<file path="src/rtl/dmg_pkg.sv">
// Shared definitions for the OAM DMA block: FSM states, fixed addresses and
// the echo-RAM source fold used when forming DMA read addresses.
package dmg_pkg;

    // DMA engine states; each one lasts exactly one clock.
    typedef enum logic [1:0] {
        IDLE  = 2'd0,
        START = 2'd1,
        RD_PH = 2'd2,
        WR_PH = 2'd3
    } dma_state_t;

    // CPU-visible DMA source register.
    localparam logic [15:0] DMA_REG_ADDR = 16'hFF46;

    // Index of the final OAM byte (160 bytes, 0x00..0x9F).
    localparam logic [7:0] OAM_LAST = 8'h9F;

    // Sources at or above ECHO_BASE alias work RAM; ECHO_MASK folds them down.
    localparam logic [7:0] ECHO_BASE = 8'hE0;
    localparam logic [7:0] ECHO_MASK = 8'hDF;

    // Value the CPU sees on reads it is locked out of during a transfer.
    localparam logic [7:0] LOCKOUT_DATA = 8'hFF;

    // Map a source page to the page actually read from the bus.
    function automatic logic [7:0] echo_fold(input logic [7:0] src);
        return (src >= ECHO_BASE) ? (src & ECHO_MASK) : src;
    endfunction

endpackage

</file>
<file path="src/rtl/oam_dma_addr_gen.sv">
// Byte index counter and source-address formation for OAM DMA.
// The index restarts at zero whenever a new transfer is accepted and steps
// once per completed OAM write until the last byte has been written.
module oam_dma_addr_gen
    import dmg_pkg::*;
(
    input  logic        i_clk,
    input  logic        i_reset,
    input  logic        i_clear,
    input  logic        i_advance,
    input  logic [7:0]  i_src_hi,
    output logic [7:0]  o_idx,
    output logic        o_last,
    output logic [15:0] o_rd_addr
);

    logic [7:0] r_idx;
    logic [7:0] w_eff_src;
    logic       w_last;

    // Index register: clear on reset or on a newly accepted transfer,
    // otherwise step after each OAM write that is not the final one.
    always_ff @(posedge i_clk) begin
        if (i_reset) begin
            r_idx <= 8'h00;
        end else if (i_clear) begin
            r_idx <= 8'h00;
        end else if (i_advance && !w_last) begin
            r_idx <= r_idx + 8'd1;
        end
    end

    // Source page with the echo region folded onto work RAM, and the
    // final-byte flag the FSM uses to leave the transfer.
    always_comb begin
        w_eff_src = echo_fold(i_src_hi);
        w_last    = (r_idx == OAM_LAST);
    end

    assign o_idx     = r_idx;
    assign o_last    = w_last;
    assign o_rd_addr = {w_eff_src, r_idx};

endmodule

</file>
<file path="src/rtl/oam_dma_arbiter.sv">
// OAM DMA engine plus CPU/DMA bus arbiter.
// A CPU write to FF46 latches a source page and (re)starts a 160-byte copy
// into OAM: one START cycle, then alternating bus-read / OAM-write cycles.
// While the copy runs the CPU is fenced off the external bus; otherwise CPU
// traffic passes straight through. FF46 itself never reaches the bus.
// Bus strobes are plain level signals: MREQ/RD/WR high for a cycle means
// one access at A in that cycle; D_in is taken at the end of a read cycle.
module oam_dma_arbiter
    import dmg_pkg::*;
(
    input  logic        CLK,
    input  logic        RESET,
    input  logic [15:0] cpu_a,
    input  logic [7:0]  cpu_dout,
    input  logic        cpu_mreq,
    input  logic        cpu_rd,
    input  logic        cpu_wr,
    output logic [7:0]  cpu_din,
    output logic [15:0] A,
    output logic [7:0]  D_out,
    input  logic [7:0]  D_in,
    output logic        MREQ,
    output logic        RD,
    output logic        WR,
    output logic [7:0]  oam_a,
    output logic [7:0]  oam_d,
    output logic        oam_we,
    output logic        dma_active,
    output dma_state_t  o_dbg_state
);

    dma_state_t  r_state;
    dma_state_t  w_state_nxt;
    logic [7:0]  r_src_hi;
    logic [7:0]  r_data;

    logic        w_is_dma_reg;
    logic        w_dma_reg_wr;
    logic        w_dma_reg_rd;
    logic        w_active;
    logic        w_rd_phase;
    logic        w_wr_phase;

    logic [7:0]  w_idx;
    logic        w_last;
    logic [15:0] w_rd_addr;

    // Decode of CPU accesses to the DMA source register.
    always_comb begin
        w_is_dma_reg = (cpu_a == DMA_REG_ADDR);
        w_dma_reg_wr = cpu_mreq & cpu_wr & w_is_dma_reg;
        w_dma_reg_rd = cpu_mreq & cpu_rd & w_is_dma_reg;
    end

    oam_dma_addr_gen u_addr_gen (
        .i_clk     (CLK),
        .i_reset   (RESET),
        .i_clear   (w_dma_reg_wr),
        .i_advance (w_wr_phase),
        .i_src_hi  (r_src_hi),
        .o_idx     (w_idx),
        .o_last    (w_last),
        .o_rd_addr (w_rd_addr)
    );

    // State register; reset wins over a simultaneous FF46 write.
    always_ff @(posedge CLK) begin
        if (RESET) begin
            r_state <= IDLE;
        end else begin
            r_state <= w_state_nxt;
        end
    end

    // Next state and phase flags. An FF46 write forces START from any
    // state, including the final write cycle, so a restart is never lost.
    always_comb begin
        w_state_nxt = r_state;
        w_active    = 1'b0;
        w_rd_phase  = 1'b0;
        w_wr_phase  = 1'b0;
        case (r_state)
            IDLE: begin
                w_state_nxt = IDLE;
            end
            START: begin
                w_active    = 1'b1;
                w_state_nxt = RD_PH;
            end
            RD_PH: begin
                w_active    = 1'b1;
                w_rd_phase  = 1'b1;
                w_state_nxt = WR_PH;
            end
            WR_PH: begin
                w_active    = 1'b1;
                w_wr_phase  = 1'b1;
                w_state_nxt = w_last ? IDLE : RD_PH;
            end
            default: begin
                w_state_nxt = IDLE;
            end
        endcase
        if (w_dma_reg_wr) begin
            w_state_nxt = START;
        end
    end

    // DMA source page, written only by the CPU through FF46.
    always_ff @(posedge CLK) begin
        if (RESET) begin
            r_src_hi <= 8'h00;
        end else if (w_dma_reg_wr) begin
            r_src_hi <= cpu_dout;
        end
    end

    // Byte fetched in the read phase, held for the following OAM write.
    always_ff @(posedge CLK) begin
        if (RESET) begin
            r_data <= 8'h00;
        end else if (w_rd_phase) begin
            r_data <= D_in;
        end
    end

    // Bus and OAM mux: DMA owns the bus while active, otherwise the CPU
    // passes through except for FF46, which is answered locally.
    always_comb begin
        A       = cpu_a;
        D_out   = cpu_dout;
        MREQ    = 1'b0;
        RD      = 1'b0;
        WR      = 1'b0;
        cpu_din = D_in;
        oam_a   = 8'h00;
        oam_d   = 8'h00;
        oam_we  = 1'b0;
        if (w_active) begin
            A       = w_rd_addr;
            D_out   = 8'h00;
            MREQ    = w_rd_phase;
            RD      = w_rd_phase;
            cpu_din = LOCKOUT_DATA;
        end else if (!w_is_dma_reg) begin
            MREQ = cpu_mreq;
            RD   = cpu_rd;
            WR   = cpu_wr;
        end
        if (w_wr_phase) begin
            oam_a  = w_idx;
            oam_d  = r_data;
            oam_we = 1'b1;
        end
        if (w_dma_reg_rd) begin
            cpu_din = r_src_hi;
        end
    end

    assign dma_active  = w_active;
    assign o_dbg_state = r_state;

endmodule

</file>
<file path="config.mk">
export PLATFORM = ihp-sg13g2
export DESIGN_NAME = oam_dma_arbiter
export DESIGN_NICKNAME = d
export VERILOG_FILES = /design/src/rtl/dmg_pkg.sv /design/src/rtl/oam_dma_addr_gen.sv /design/src/rtl/oam_dma_arbiter.sv
export SDC_FILE = /design/constraint.sdc
export NUM_CORES = 1
export LEC_CHECK = 0
export ABC_AREA = 1
export BUFFER_PORTS_ARGS = -buffer_cell sg13g2_buf_2
export CORE_ASPECT_RATIO = 0.9
export CORE_MARGIN = 17
export CORE_UTILIZATION = 51
export CTS_BUF_LIST = sg13g2_buf_8
export DETAILED_ROUTE_END_ITERATION = 16
export GPL_TIMING_DRIVEN = 1
export PLACE_DENSITY = 0.89
export SLEW_MARGIN = 0
export SYNTH_ARGS = -nofsm -noshare
export SYNTH_HDL_FRONTEND = slang
export SYNTH_SLANG_ARGS = --single-unit
</file>
<file path="constraint.sdc">
create_clock -name CLK -period 1.5 [get_ports CLK]
set_clock_uncertainty 0.05 [all_clocks]
set_input_delay 0.3 -clock CLK [delete_from_list [all_inputs] [get_ports CLK]]
set_output_delay 0.3 -clock CLK [all_outputs]
set_load 0.02 [all_outputs]
</file>
Word level (Yosys, flattened, before mapping)
Cells that the tools add are included.
Widths: inputs -> output; s select.

cells by class
  bitwise operators = 4
  reduce and logical (&&, ||, !) cells = 5
  multiplexer cells = 20
  equality and inequality tests = 5
  $add $sub $neg = 1
  $lt $le $gt $ge = 1

operators by type and width
  cell                  number
  $mux 8                5
  $eq 16x16->1 const B  1
  $mux 16               1
  $mux 1                11
  $add 8x1->8 const B   1
  $eq 8x8->1 const B    1
  $ge 8x8->1 const B    1
  $pmux 2 s4            1
  $mux 6                1
  $and 1x1->1           4
  $eq 2x2->1 const B    2
  $reduce_or 3->1       1
  $eq 2x1->1 const B    1
  $logic_not 2->1       1
  $mux 2                1
  $reduce_or 2->1       1
  $logic_and 1x1->1     1
  $logic_not 1->1       1

word-level totals
  logic and storage cells = 41
  flip-flop bits (word level) = 26
  output and inout bits = 55
  bits of input ports = 37

Logic depth before layout (Yosys ltp)
Gate-level depths: netlist of run 1.

  depth after elaboration = 5
  mapped depth = 10
  depth with buffers taken out = 9

Hierarchy
A second synthesis of run 1 with hierarchy kept.

second synthesis, totals
  cell total of the unflattened synthesis = 283
  area total of the unflattened synthesis = 3492.7 µm²

by module, submodules not included
  module            area each (µm²)  times used  cells each  sequential area each (µm²)
  oam_dma_arbiter   2592.8           1           211         881.8
  oam_dma_addr_gen  899.9            1           72          391.9

Least setup slack after synthesis of run 1
Ideal clock, no wire load.

  kind = input -> output
  start = input port cpu_a[9]
  end = output port cpu_din[6]
  data required time = 1.150 ns
  arrival = 0.943 ns
  slack = 0.207 ns
  buffers on the path = 2
  stages on the path = 8
  cell sequence = nand2_1 -> nor2_2 -> nand2_2 -> nor2_2 -> nand3_1 -> buf_4 -> buf_16 -> a21oi_2

between the ends
  cells in the longest elaborated chain, start to end = 3

RTL lines
  item          RTL line                RTL
  from (decl)   oam_dma_arbiter.sv:13   input logic [15:0] cpu_a,
  $eq 16x16->1  oam_dma_arbiter.sv:50   w_is_dma_reg = (cpu_a == DMA_REG_ADDR);
  $and 1x1->1   oam_dma_arbiter.sv:52   w_dma_reg_rd = cpu_mreq & cpu_rd & w_is_dma_reg;
  $mux 8        oam_dma_arbiter.sv:155  if (w_dma_reg_rd) begin
  to (decl)     oam_dma_arbiter.sv:18   output logic [7:0] cpu_din,

No other way between the ends.

Worst setup path in the final report of run 1
  start = input port cpu_a[13]
  end = output port cpu_din[5]

The elaborated chain is that of the path after synthesis.

==> impl_table.tex, run 1 <==
\begin{tabular}{lr}
\hline
Metric & Value \\
\hline
\multicolumn{2}{l}{\textbf{Power}} \\
\quad Combinational share of power & 0.114 \\
\quad Flop pwr share & 0.611 \\
\quad Fraction of power spent switching nets & 0.176 \\
\quad Overall power & 0.00154 W \\
\quad Int Pwr & 0.00127 W \\
\quad Peak supply drop & 0.00463 V \\
\quad Leak & 122 nW \\
\quad Clk network pwr share & 0.275 \\
\quad Power spent charging and discharging nets & 0.000271 W \\
\quad Total power per unit cell area & 331 nW/um\^{}2 \\
\multicolumn{2}{l}{\textbf{Global route}} \\
\quad Pin count of the biggest net entering global routing & 9 \\
\quad Overflow left after global routing & 0 \\
\quad Global-route wire length before repair & 13000 um \\
\quad Number of antenna violations at the first check in global routing & 0 \\
\quad All-Layer GR Usage & 0.0862 \\
\quad Via count of the first global-routing pass & 2016 \\
\multicolumn{2}{l}{\textbf{Critical path}} \\
\quad Top cell by count, worst path & nor2\_2 \\
\quad Sort of element at the start of the critical path & input port \\
\quad Critical path cell sequence & buf\_2 -> nand2\_2 -> nor2\_2 -> nand2\_2 -> nor2\_2 -> nand3\_1 -> buf\_4 -> buf\_8 -> nor2\_2 -> a21oi\_2 -> buf\_8 \\
\quad Worst setup EP type & output port \\
\quad Crit path max fanout & 8 \\
\quad Reg2Reg Setup Slack & 0.26 ns \\
\quad Type of the setup path with the least slack & input port to output port \\
\quad CP arrival & 1.13 ns \\
\quad Delay of the slowest critical-path stage & 0.12 ns \\
\quad Data required time at the worst endpoint & 1.15 ns \\
\quad Slowest stage cell, crit path & buf\_4 \\
\multicolumn{2}{l}{\textbf{Placement}} \\
\quad Final Wtd Congestion & 0.536 \\
\quad Number of instances in the placed design & 400 \\
\quad Count of buffers from port buffering & 91 \\
\quad Worst slack at placement & -0.0177 ns \\
\quad Post-DP HPWL & 6930 um \\
\multicolumn{2}{l}{\textbf{Clock network}} \\
\quad Root buf cell & buf\_8 \\
\quad Number of buffers inserted by hold repair at cts & 0 \\
\quad TritonCTS clock tree & done \\
\quad Clk slew on worst S/H paths & 0.03 ns \\
\quad Max Root-Sink Buffers & 2 \\
\quad Clock Sinks & 26 \\
\quad Cts bufs inserted & 5 \\
\quad Clock H-tree levels & 2 \\
\quad Skew-Pair Late Insertion Delay & 0.14 ns \\
\multicolumn{2}{l}{\textbf{Final layout}} \\
\quad Post-route core utilization & 0.756 \\
\quad Final net count & 447 \\
\quad Share of post-route cells with drive strength above 1 & 0.332 \\
\quad Commonest cells after routing, fill and taps aside & buf\_2 (90), nand2\_1 (51), inv\_1 (40) \\
\quad Synth-to-layout area growth & 37.5\% \\
\quad Final instance count without filler cells & 410 \\
\quad Diodes inserted & 0 \\
\quad Most common cell after layout, fill and taps aside & buf\_2 \\
\multicolumn{2}{l}{\textbf{Timing}} \\
\quad Hold violation count in the final report & 0 \\
\quad Final worst-path cycle share & 0.983 \\
\quad Post-Route Setup TNS & 0 ns \\
\quad Maximum clock frequency & 678 MHz \\
\quad Final max-slew violation count & 0 \\
\quad Total of endpoints with negative setup slack in the final report & 0 \\
\quad Worst Max-Slew Pin Slew & 0.264 ns \\
\quad Worst rel slew slack & 0.895 \\
\quad Setup repair after global routing missed its margin & yes \\
\quad Post-route minimum period & 1.48 ns \\
\quad Pins over their fanout limit & 0 \\
\quad Setup slack of the critical path after layout & 0.0249 ns \\
\multicolumn{2}{l}{\textbf{Synthesis}} \\
\quad Leading area contributor after synthesis & dfrbpq\_1 \\
\quad Count of unique library cells instantiated by Yosys & 24 \\
\quad Sequential fraction of the synthesis area & 0.378 \\
\quad Cells taking the most area after synthesis & dfrbpq\_1 (38\%), nand2\_1 (11\%), nor2\_1 (8.6\%), o21ai\_1 (6.7\%), inv\_1 (6.1\%) \\
\quad Post-synth design cell area & 3370 um\^{}2 \\
\quad Post-synthesis register bit count & 26 \\
\quad Number of standard cells after synthesis & 274 \\
\quad Synth top area share & 0.378 \\
\quad Yosys warns & 1 \\
\quad Per-instance average area after synthesis & 12.3 um\^{}2 \\
\multicolumn{2}{l}{\textbf{Run}} \\
\quad Maximum capacitance violations & 0 \\
\multicolumn{2}{l}{\textbf{Floorplan}} \\
\quad Initial standard-cell utilization of the core & 0.550 \\
\quad Area of the die & 13300 um\^{}2 \\
\quad Die width & 120 um \\
\quad Total core area & 6140 um\^{}2 \\
\quad Tap cell count & 0 \\
\quad Io pins & 92 \\
\quad Number of core rows & 19 \\
\quad Die Y & 111 um \\
\multicolumn{2}{l}{\textbf{Status}} \\
\quad Run status & complete, no violations \\
\multicolumn{2}{l}{\textbf{Routing}} \\
\quad DRC violation count after routing & 0 \\
\quad Length of routed Metal4 wiring & 315 um \\
\quad Drt total wl & 8410 um \\
\quad Number of DRC markers in iteration 0 & 170 \\
\quad Overall via count from detail\_route & 2030 \\
\quad Via density per instance & 4.95 \\
\quad Number of search-and-repair iterations in the first detailed-routing pass & 4 \\
\quad Metal3 layer wire length in the routed design & 3440 um \\
\quad Post-route antenna net violation count & 0 \\
\quad Length of routed wiring on Metal2 & 4660 um \\
\quad Final routed wire length divided by cell count & 20.5 um \\
\quad Highest metal layer used by the detailed router & Metal4 \\
\multicolumn{2}{l}{\textbf{Hold path}} \\
\quad Hold Path Class & input port to flop \\
\hline
\end{tabular}
## worst paths after layout
check,cells past startpoint,startpoint,endpoint
max,11,cpu_a[13],cpu_din[5]
min reg2reg,2,r_data[5],r_data[5]
min,2,RESET,o_dbg_state[0]
max reg2reg,5,o_dbg_state[1],r_data[1]
## kinds of logic after synthesis
group | synth area share
simple gates | 0.346
buf+inv | 0.112
compound gates | 0.145
flops | 0.378
xor+xnor | 0.0172
other cells | 0.00215
## cell usage after synthesis
cell,instances
buf_4,2
a21oi_2,8
nor2_2,9
nand2_2,11
inv_1,38
a221oi_1,1
buf_1,8
nor3_2,2
nand3_1,7
a21o_1,1
o21ai_1,25
buf_2,1
nor3_1,2
a21oi_1,13
nor2_1,40
nand2_1,51
buf_16,1
xnor2_1,4
nand3b_1,1
dfrbpq_1,26
nor2b_1,17
inv_2,4
tiehi,1
nand2b_1,1
## flip-flops by register name (all words and copies together), names as in the netlist
signal and count:
r_data 8, r_src_hi 8, u_addr_gen.o_idx 8, o_dbg_state 2
## routing by layer
metal	up-vias	GRT usage
Metal4	0	0
Metal2	864	0.229
Metal3	56	0.128
Metal1	1110	-
Metal5	-	0
## critical path: cells and delay by family
family          cells  cell delay (ns)
buf+inv             4             0.37
simple gates        6             0.41
compound gates      1             0.04
## power by group through the flow
stage	clock (W)	sequential, W	combinational [W]
2_1_floorplan	0	0.000947	0.0000816
3_3_place_gp	0	0.000947	0.000164
3_5_place_dp	0	0.000947	0.000167
4_1_cts	0.000429	0.000938	0.000168
5_1_grt	0.000453	0.000937	0.000192
6_report	0.000423	0.000938	0.000175
## what timing repair did
item | CTS | global route
pin swaps | 0 | 2
gates resized for setup | 3 | 5
setup buffers | 0 | 3
gates cloned | 0 | 0
setup endpoints to repair | 4 | 15
## through the flow
stage	hold WS, ns	cell area, um^2
final	0.226	4640
after global routing	0.229	4640
after CTS	0.222	4560
after detailed placement	0.269	4410
after global placement	0.262	4410
after floorplan	0.247	3550
## layout make-up
| type | count | area [um^2] |
|---|---|---|
| Inverter | 42 | 236 |
| Fill cell | 300 | 1500 |
| Timing Repair Buffer | 116 | 1090 |
| Multi-Input combinational cell | 193 | 1720 |
| Tie cell | 26 | 189 |
| Clock buffer | 5 | 118 |
| Clock inverter | 2 | 10.9 |
| Sequential cell | 26 | 1270 |
(Power assumes the default switching activity.)
==> run 2, diff against run 1 <==
- BUFFER_PORTS_ARGS: -buffer_cell sg13g2_buf_2 -> unset
- CORE_UTILIZATION: 51 -> 61
- DONT_BUFFER_PORTS: unset -> 1
- PLACE_DENSITY: 0.89 -> 0.84
==> run 2 against run 1 <==
Net effect: sequential share of layout area up 5.3 points; sequential power about the same; die area down 12%; count of clock-buffer cells in the layout unchanged; setup slack better by 0.073 ns; critical endpoint is now A[6].
==> impl_table.tex, run 2 (same netlist as run 1, synthesis figures left out) <==
\begin{tabular}{lr}
\hline
Metric & Value \\
\hline
\multicolumn{2}{l}{\textbf{Clock network}} \\
\quad Clock H-tree levels & 2 (unchanged) \\
\quad Clock Sinks & 26 (unchanged) \\
\quad Max Root-Sink Buffers & 2 (unchanged) \\
\quad Clk slew on worst S/H paths & 0.03 ns (about the same) \\
\quad TritonCTS clock tree & done \\
\quad Cts bufs inserted & 5 (unchanged) \\
\quad Skew-Pair Late Insertion Delay & 0.14 ns (about the same) \\
\quad Root buf cell & buf\_8 \\
\multicolumn{2}{l}{\textbf{Routing}} \\
\quad Post-route antenna net violation count & 0 (unchanged) \\
\quad DRC violation count after routing & 0 (unchanged) \\
\quad Drt total wl & 7470 um (-11\%) \\
\quad Via density per instance & 5.20 (+5.0\%) \\
\quad Overall via count from detail\_route & 1742 (-14\%) \\
\quad Number of DRC markers in iteration 0 & 127 (-25\%) \\
\quad Number of search-and-repair iterations in the first detailed-routing pass & 4 (unchanged) \\
\quad Final routed wire length divided by cell count & 22.3 um (+8.7\%) \\
\multicolumn{2}{l}{\textbf{Floorplan}} \\
\quad Die width & 112 um (-6.1\%) \\
\quad Area of the die & 11700 um\^{}2 (-12\%) \\
\quad Io pins & 92 (unchanged) \\
\quad Initial standard-cell utilization of the core & 0.638 (+0.0878) \\
\quad Die Y & 105 um (-5.9\%) \\
\quad Total core area & 5290 um\^{}2 (-14\%) \\
\quad Tap cell count & 0 (unchanged) \\
\quad Number of core rows & 18 (-1) \\
\multicolumn{2}{l}{\textbf{Global route}} \\
\quad Pin count of the biggest net entering global routing & 9 (unchanged) \\
\quad Overflow left after global routing & 0 (unchanged) \\
\quad Via count of the first global-routing pass & 1758 (-13\%) \\
\quad Global-route wire length before repair & 11300 um (-13\%) \\
\quad Number of antenna violations at the first check in global routing & 0 (unchanged) \\
\quad All-Layer GR Usage & 0.0883 (+0.00212) \\
\multicolumn{2}{l}{\textbf{Power}} \\
\quad Leak & 104 nW (-14\%) \\
\quad Total power per unit cell area & 377 nW/um\^{}2 (+14\%) \\
\quad Peak supply drop & 0.00462 V (about the same) \\
\multicolumn{2}{l}{\textbf{Critical path}} \\
\quad CP arrival & 1.05 ns (-0.08 ns) \\
\quad Sort of element at the start of the critical path & flop \\
\quad Crit path max fanout & 8 (unchanged) \\
\quad Worst setup EP type & output port \\
\quad Type of the setup path with the least slack & flop to output port \\
\quad Data required time at the worst endpoint & 1.15 ns (about the same) \\
\quad Number of cell instances on the worst register-to-register path & 5 (unchanged) \\
\multicolumn{2}{l}{\textbf{Timing}} \\
\quad Post-Route Setup TNS & 0 ns (unchanged) \\
\quad Worst rel slew slack & 0.894 (about the same) \\
\quad Setup repair after global routing missed its margin & no \\
\quad Maximum clock frequency & 713 MHz (+5.2\%) \\
\quad Post-route minimum period & 1.40 ns (-0.0729 ns) \\
\quad Worst Max-Slew Pin Slew & 0.265 ns (+0.00165 ns) \\
\quad Hold violation count in the final report & 0 (unchanged) \\
\quad Final worst-path cycle share & 0.935 (-0.0486) \\
\quad Smallest hold slack & 0.166 ns (-0.0603 ns) \\
\quad Pins over their fanout limit & 0 (unchanged) \\
\quad Final max-slew violation count & 0 (unchanged) \\
\quad Total of endpoints with negative setup slack in the final report & 0 (unchanged) \\
\multicolumn{2}{l}{\textbf{Placement}} \\
\quad Final Wtd Congestion & 0.527 (-1.6\%) \\
\quad Count of buffers from port buffering & 0 (-100\%) \\
\quad Post-DP HPWL & 6370 um (-8.1\%) \\
\quad Number of instances in the placed design & 326 (-19\%) \\
\multicolumn{2}{l}{\textbf{Hold path}} \\
\quad Hold Path Class & input port to flop \\
\quad Worst hold path depth & 1 (-1) \\
\multicolumn{2}{l}{\textbf{Final layout}} \\
\quad Diodes inserted & 0 (unchanged) \\
\quad Commonest cells after routing, fill and taps aside & nand2\_1 (51), inv\_1 (40), nor2\_1 (40) \\
\quad Synth-to-layout area growth & 15.6\% \\
\quad Final instance count without filler cells & 335 (-18\%) \\
\quad Most common cell after layout, fill and taps aside & nand2\_1 \\
\quad Share of post-route cells with drive strength above 1 & 0.173 (-0.159) \\
\quad Final net count & 372 (-17\%) \\
\multicolumn{2}{l}{\textbf{Run}} \\
\quad Maximum capacitance violations & 0 (unchanged) \\
\multicolumn{2}{l}{\textbf{Status}} \\
\quad Run status & complete, no violations \\
\hline
\end{tabular}
## run 2: cell types whose count changed in the layout (fill, tap and decap cells not counted)
cell / before / now
buf_8: 10 / 6
dfrbpq_2: 0 / 2
buf_1: 20 / 24
dfrbpq_1: 26 / 24
buf_4: 1 / 2
nor2_2: 10 / 9
nor2_1: 39 / 40
buf_2: 90 / 14
## run 2: final cells by class
cell class	count	area, um^2
multi-input combinational	193	1710
fill	262	1390
timing repair buffer	41	354
clock buffer	5	118
clock inverter	2	10.9
inverter	42	236
tie	26	189
sequential	26	1280
## run 2: critical path: stages, from the launching register on
cell and delay, ns:
dfrbpq_2 0.24, nor2_2 0.06, buf_2 0.12, buf_8 0.10, buf_1 0.12, o21ai_1 0.26
## run 2: per-stage QoR
step,setup WS (ns),total power (W),util,cell area [um^2]
after floorplan,0.207,0.00103,-,3550
after global placement,0.0948,0.00106,0.708,3740
after detailed placement,0.0945,0.00106,0.708,3740
after CTS,0.0164,0.00148,0.732,3870
after global routing,0.0360,0.00151,0.737,3900
final,0.0979,0.00147,0.737,3900
## run 2: where the power goes
group	switching [W]	internal [W]	total, W
registers	0.00000000874	0.000938	0.000938
logic	0.0000769	0.0000331	0.000110
clock network	0.000171	0.000250	0.000422
total	0.000248	0.00122	0.00147
## run 2: per-layer routing
layer / GRT usage / routed length (um) / up-vias
Metal3: 0.133 / 3130 / 37
Metal4: 0 / 167 / 0
Metal2: 0.233 / 4180 / 751
Metal5: 0 / 0 / -
Metal1: - / - / 954
## run 2: final timing paths
kind	startpoint	end	slack (ns)
setup reg to reg	o_dbg_state[1]	r_data[2]	0.28
setup / recovery	o_dbg_state[0]	A[6]	0.1
hold reg to reg	r_data[5]	r_data[5]	0.28
hold / removal	RESET	o_dbg_state[0]	0.17
## run 2: timing repair
item,in CTS,in global routing
resized for setup,0,2
hold buffers,0,0
setup buffers,0,2
setup endpoints to repair,0,13
==> run 3, diff against run 2 <==
- ABC_AREA: 1 -> unset
==> run 3 against run 2 <==
Net effect: setup slack worse by 0.028 ns; worst hold slack worse by 0.0055 ns; combinational power down 20%; sequential share of layout area up 2.5 points; critical path depth unchanged; design area down 7.4%; die area down 2.0%; count of clock-buffer cells in the layout unchanged; core utilization down 0.57 points; register-to-register slack worse by 0.04 ns; via count down 12%; critical endpoint is now D_out[2]; largest cell class unchanged.
==> impl_table.tex, run 3 <==
\begin{tabular}{lr}
\hline
Metric & Value \\
\hline
\multicolumn{2}{l}{\textbf{Status}} \\
\quad Run status & complete, no violations \\
\multicolumn{2}{l}{\textbf{Synthesis}} \\
\quad Post-synthesis register bit count & 26 (unchanged) \\
\quad Per-instance average area after synthesis & 15.7 um\^{}2 (+27\%) \\
\quad Count of unique library cells instantiated by Yosys & 26 (+8.3\%) \\
\quad Leading area contributor after synthesis & dfrbpq\_1 \\
\quad Number of standard cells after synthesis & 209 (-24\%) \\
\quad Main flop type after synthesis & dfrbpq\_1 \\
\quad Leading cell type by number of instances after synthesis & and2\_1 \\
\quad Sequential fraction of the synthesis area & 0.389 (+0.0115) \\
\quad Post-synth design cell area & 3270 um\^{}2 (-3.0\%) \\
\quad Leading post-synthesis cells by instance count & and2\_1 (28), dfrbpq\_1 (26), mux2\_1 (22), nand2\_1 (22), nor2b\_1 (19) \\
\quad Cells taking the most area after synthesis & dfrbpq\_1 (39\%), mux2\_1 (12\%), and2\_1 (7.8\%), nor2b\_1 (5.3\%), mux2\_2 (4.9\%) \\
\quad Synth top area share & 0.389 (+0.0115) \\
\quad Yosys warns & 1 (unchanged) \\
\multicolumn{2}{l}{\textbf{Routing}} \\
\quad Post-route antenna net violation count & 0 (unchanged) \\
\quad Length of routed wiring on Metal2 & 3700 um (-11\%) \\
\quad Via density per instance & 6.16 (+19\%) \\
\quad Metal3 layer wire length in the routed design & 3350 um (+6.9\%) \\
\quad DRC violation count after routing & 0 (unchanged) \\
\quad Overall via count from detail\_route & 1535 (-12\%) \\
\quad Number of search-and-repair iterations in the first detailed-routing pass & 4 (unchanged) \\
\quad Final routed wire length divided by cell count & 29.3 um (+31\%) \\
\quad Number of DRC markers in iteration 0 & 89 (-30\%) \\
\quad Length of routed Metal4 wiring & 254 um (+52\%) \\
\quad Drt total wl & 7300 um (-2.3\%) \\
\multicolumn{2}{l}{\textbf{Critical path}} \\
\quad Sort of element at the start of the critical path & flop \\
\quad Type of the setup path with the least slack & flop to output port \\
\quad Reg2reg end & u\_addr\_gen.o\_idx[1] \\
\quad Critical R2R Launch & o\_dbg\_state[0] \\
\quad Worst setup EP type & output port \\
\quad Number of cell instances on the worst register-to-register path & 6 (+1) \\
\quad Data required time at the worst endpoint & 1.15 ns (about the same) \\
\quad Reg2Reg Setup Slack & 0.24 ns (-0.04 ns) \\
\quad Crit path max fanout & 8 (unchanged) \\
\quad CP arrival & 1.08 ns (+0.03 ns) \\
\quad First element of the critical path & o\_dbg\_state[0] \\
\multicolumn{2}{l}{\textbf{Timing}} \\
\quad Maximum clock frequency & 699 MHz (-2.0\%) \\
\quad Final worst-path cycle share & 0.954 (+0.0190) \\
\quad Worst Max-Slew Pin Slew & 0.264 ns (-0.00133 ns) \\
\quad Total of endpoints with negative setup slack in the final report & 0 (unchanged) \\
\quad Pins over their fanout limit & 0 (unchanged) \\
\quad Final max-slew violation count & 0 (unchanged) \\
\quad Worst rel slew slack & 0.895 (about the same) \\
\quad Post-route minimum period & 1.43 ns (+0.0285 ns) \\
\quad Hold violation count in the final report & 0 (unchanged) \\
\quad Post-Route Setup TNS & 0 ns (unchanged) \\
\quad Setup repair after global routing missed its margin & no \\
\multicolumn{2}{l}{\textbf{Clock network}} \\
\quad TritonCTS clock tree & done \\
\quad Clock H-tree levels & 2 (unchanged) \\
\quad Skew-Pair Late Insertion Delay & 0.14 ns (about the same) \\
\quad Clock Sinks & 26 (unchanged) \\
\quad Max Root-Sink Buffers & 2 (unchanged) \\
\quad Root buf cell & buf\_8 \\
\quad Setup repair bufs after CTS & 0 (unchanged) \\
\quad Clk slew on worst S/H paths & 0.03 ns (about the same) \\
\quad Cts bufs inserted & 5 (unchanged) \\
\multicolumn{2}{l}{\textbf{Floorplan}} \\
\quad Tap cell count & 0 (unchanged) \\
\quad Number of core rows & 17 (-1) \\
\quad Die width & 111 um (-1.0\%) \\
\quad Die Y & 103 um (-1.0\%) \\
\quad Total core area & 4940 um\^{}2 (-6.7\%) \\
\quad Io pins & 92 (unchanged) \\
\quad Area of the die & 11500 um\^{}2 (-2.0\%) \\
\quad Initial standard-cell utilization of the core & 0.663 (+0.0257) \\
\multicolumn{2}{l}{\textbf{Final layout}} \\
\quad Commonest cells after routing, fill and taps aside & and2\_1 (28), dfrbpq\_1 (26), tiehi (26) \\
\quad Final instance area & 3610 um\^{}2 (-7.4\%) \\
\quad Final net count & 286 (-23\%) \\
\quad Diodes inserted & 0 (unchanged) \\
\quad Fillcell total & 239 (-8.8\%) \\
\quad Final instance count without filler cells & 249 (-26\%) \\
\quad Most common cell after layout, fill and taps aside & and2\_1 \\
\quad Synth-to-layout area growth & 10.3\% \\
\quad Post-route core utilization & 0.731 (-0.00572) \\
\quad Register area & 1270 um\^{}2 (-0.28\%) \\
\quad Area of the multi-input gates & 1810 um\^{}2 (+5.6\%) \\
\quad Share of post-route cells with drive strength above 1 & 0.0924 (-0.0808) \\
\multicolumn{2}{l}{\textbf{Global route}} \\
\quad Number of antenna violations at the first check in global routing & 0 (unchanged) \\
\quad Pin count of the biggest net entering global routing & 35 (+26) \\
\quad Overflow left after global routing & 0 (unchanged) \\
\quad All-Layer GR Usage & 0.0886 (+0.000315) \\
\quad Global-route wire length before repair & 11000 um (-2.7\%) \\
\quad Via count of the first global-routing pass & 1580 (-10\%) \\
\multicolumn{2}{l}{\textbf{Run}} \\
\quad Maximum capacitance violations & 0 (unchanged) \\
\multicolumn{2}{l}{\textbf{Placement}} \\
\quad Number of instances in the placed design & 242 (-26\%) \\
\quad Placed cell area & 3470 um\^{}2 (-7.2\%) \\
\quad Count of buffers from port buffering & 0 (unchanged) \\
\quad Final Wtd Congestion & 0.579 (+9.7\%) \\
\quad Post-DP HPWL & 6190 um (-2.9\%) \\
\multicolumn{2}{l}{\textbf{Hold path}} \\
\quad Destination of the worst hold path & r\_data[1] \\
\quad Startpoint of the tightest hold check path & RESET \\
\quad Hold Path Class & input port to flop \\
\quad Worst hold path depth & 1 (unchanged) \\
\multicolumn{2}{l}{\textbf{Power}} \\
\quad Peak supply drop & 0.00195 V (-58\%) \\
\quad Overall power & 0.00144 W (-1.8\%) \\
\quad Leak & 99.3 nW (-4.9\%) \\
\quad Total power per unit cell area & 400 nW/um\^{}2 (+6.1\%) \\
\hline
\end{tabular}
## run 3: cell types whose count changed in the layout (fill, tap and decap cells not counted), sizes merged, moves of 5 or more
cell,delta
and2,+28
buf,-19
nand2,-40
and4,+5
a21oi,-8
nor4,+9
nand2b,+10
nor2,-43
o21ai,-21
inv,-37
mux2,+30
## run 3: critical path, stage by stage, from the launching register on
cell and delay (ns):
dfrbpq_1 0.18, nor2_1 0.12, buf_1 0.18, buf_2 0.17
buf_1 0.11, and2_1 0.16
## run 3: cell families after synthesis
logic type                Yosys count  share of synthesized area
muxes                              30                      0.171
DFF                                26                      0.389
AOI/OAI and AO/OA                  19                     0.0549
buffers and inverters              19                     0.0565
xor gates and xnor gates            2                    0.00887
and+or+nand+nor                   112                      0.318
other                               1                    0.00222
## run 3: repair_timing
item	4_1_cts	5_1_grt
hold buffers	0	0
gates resized for setup	0	3
endpoints found under the setup margin	0	10
## run 3: worst max path at each step
| stage | to | slack, ns | cells after the start |
|---|---|---|---|
| floorplan | cpu_din[0] | 0.07 | 5 |
| global placement | cpu_din[7] | 0.08 | 5 |
| detailed placement | cpu_din[4] | 0.07 | 5 |
| CTS | oam_d[1] | 0.05 | 4 |
| global route | cpu_din[5] | 0.0002 | 5 |
| finish | D_out[2] | 0.07 | 5 |
## run 3: cell type report
type	instances	area share
Clock buffer	5	0.0327
Clock inverter	2	0.00302
Inverter	5	0.00754
Multi-Input combinational cell	163	0.502
Sequential cell	26	0.353
Tie cell	26	0.0523
Timing Repair Buffer	22	0.0498
## run 3: power breakdown
group,total [W],switching (W),internal (W)
Sequential,0.000938,0.00000000326,0.000938
Clock,0.000417,0.000167,0.000250
Combinational,0.0000883,0.0000571,0.0000311
## run 3: through the flow
step	hold slack (ns)	worst slack (ns)
2_1_floorplan	0.227	0.0691
3_3_place_gp	0.229	0.0762
3_5_place_dp	0.236	0.0695
4_1_cts	0.165	0.0522
5_1_grt	0.168	0.000219
6_report	0.160	0.0694
## run 3: layer usage
| metal | GRT usage | share of wire | vias to the layer above |
|---|---|---|---|
| Metal1 | - | - | 782 |
| Metal4 | 0.00291 | 0.035 | 2 |
| Metal3 | 0.143 | 0.46 | 50 |
| Metal2 | 0.218 | 0.51 | 701 |
| Metal5 | 0 | 0.00055 | - |
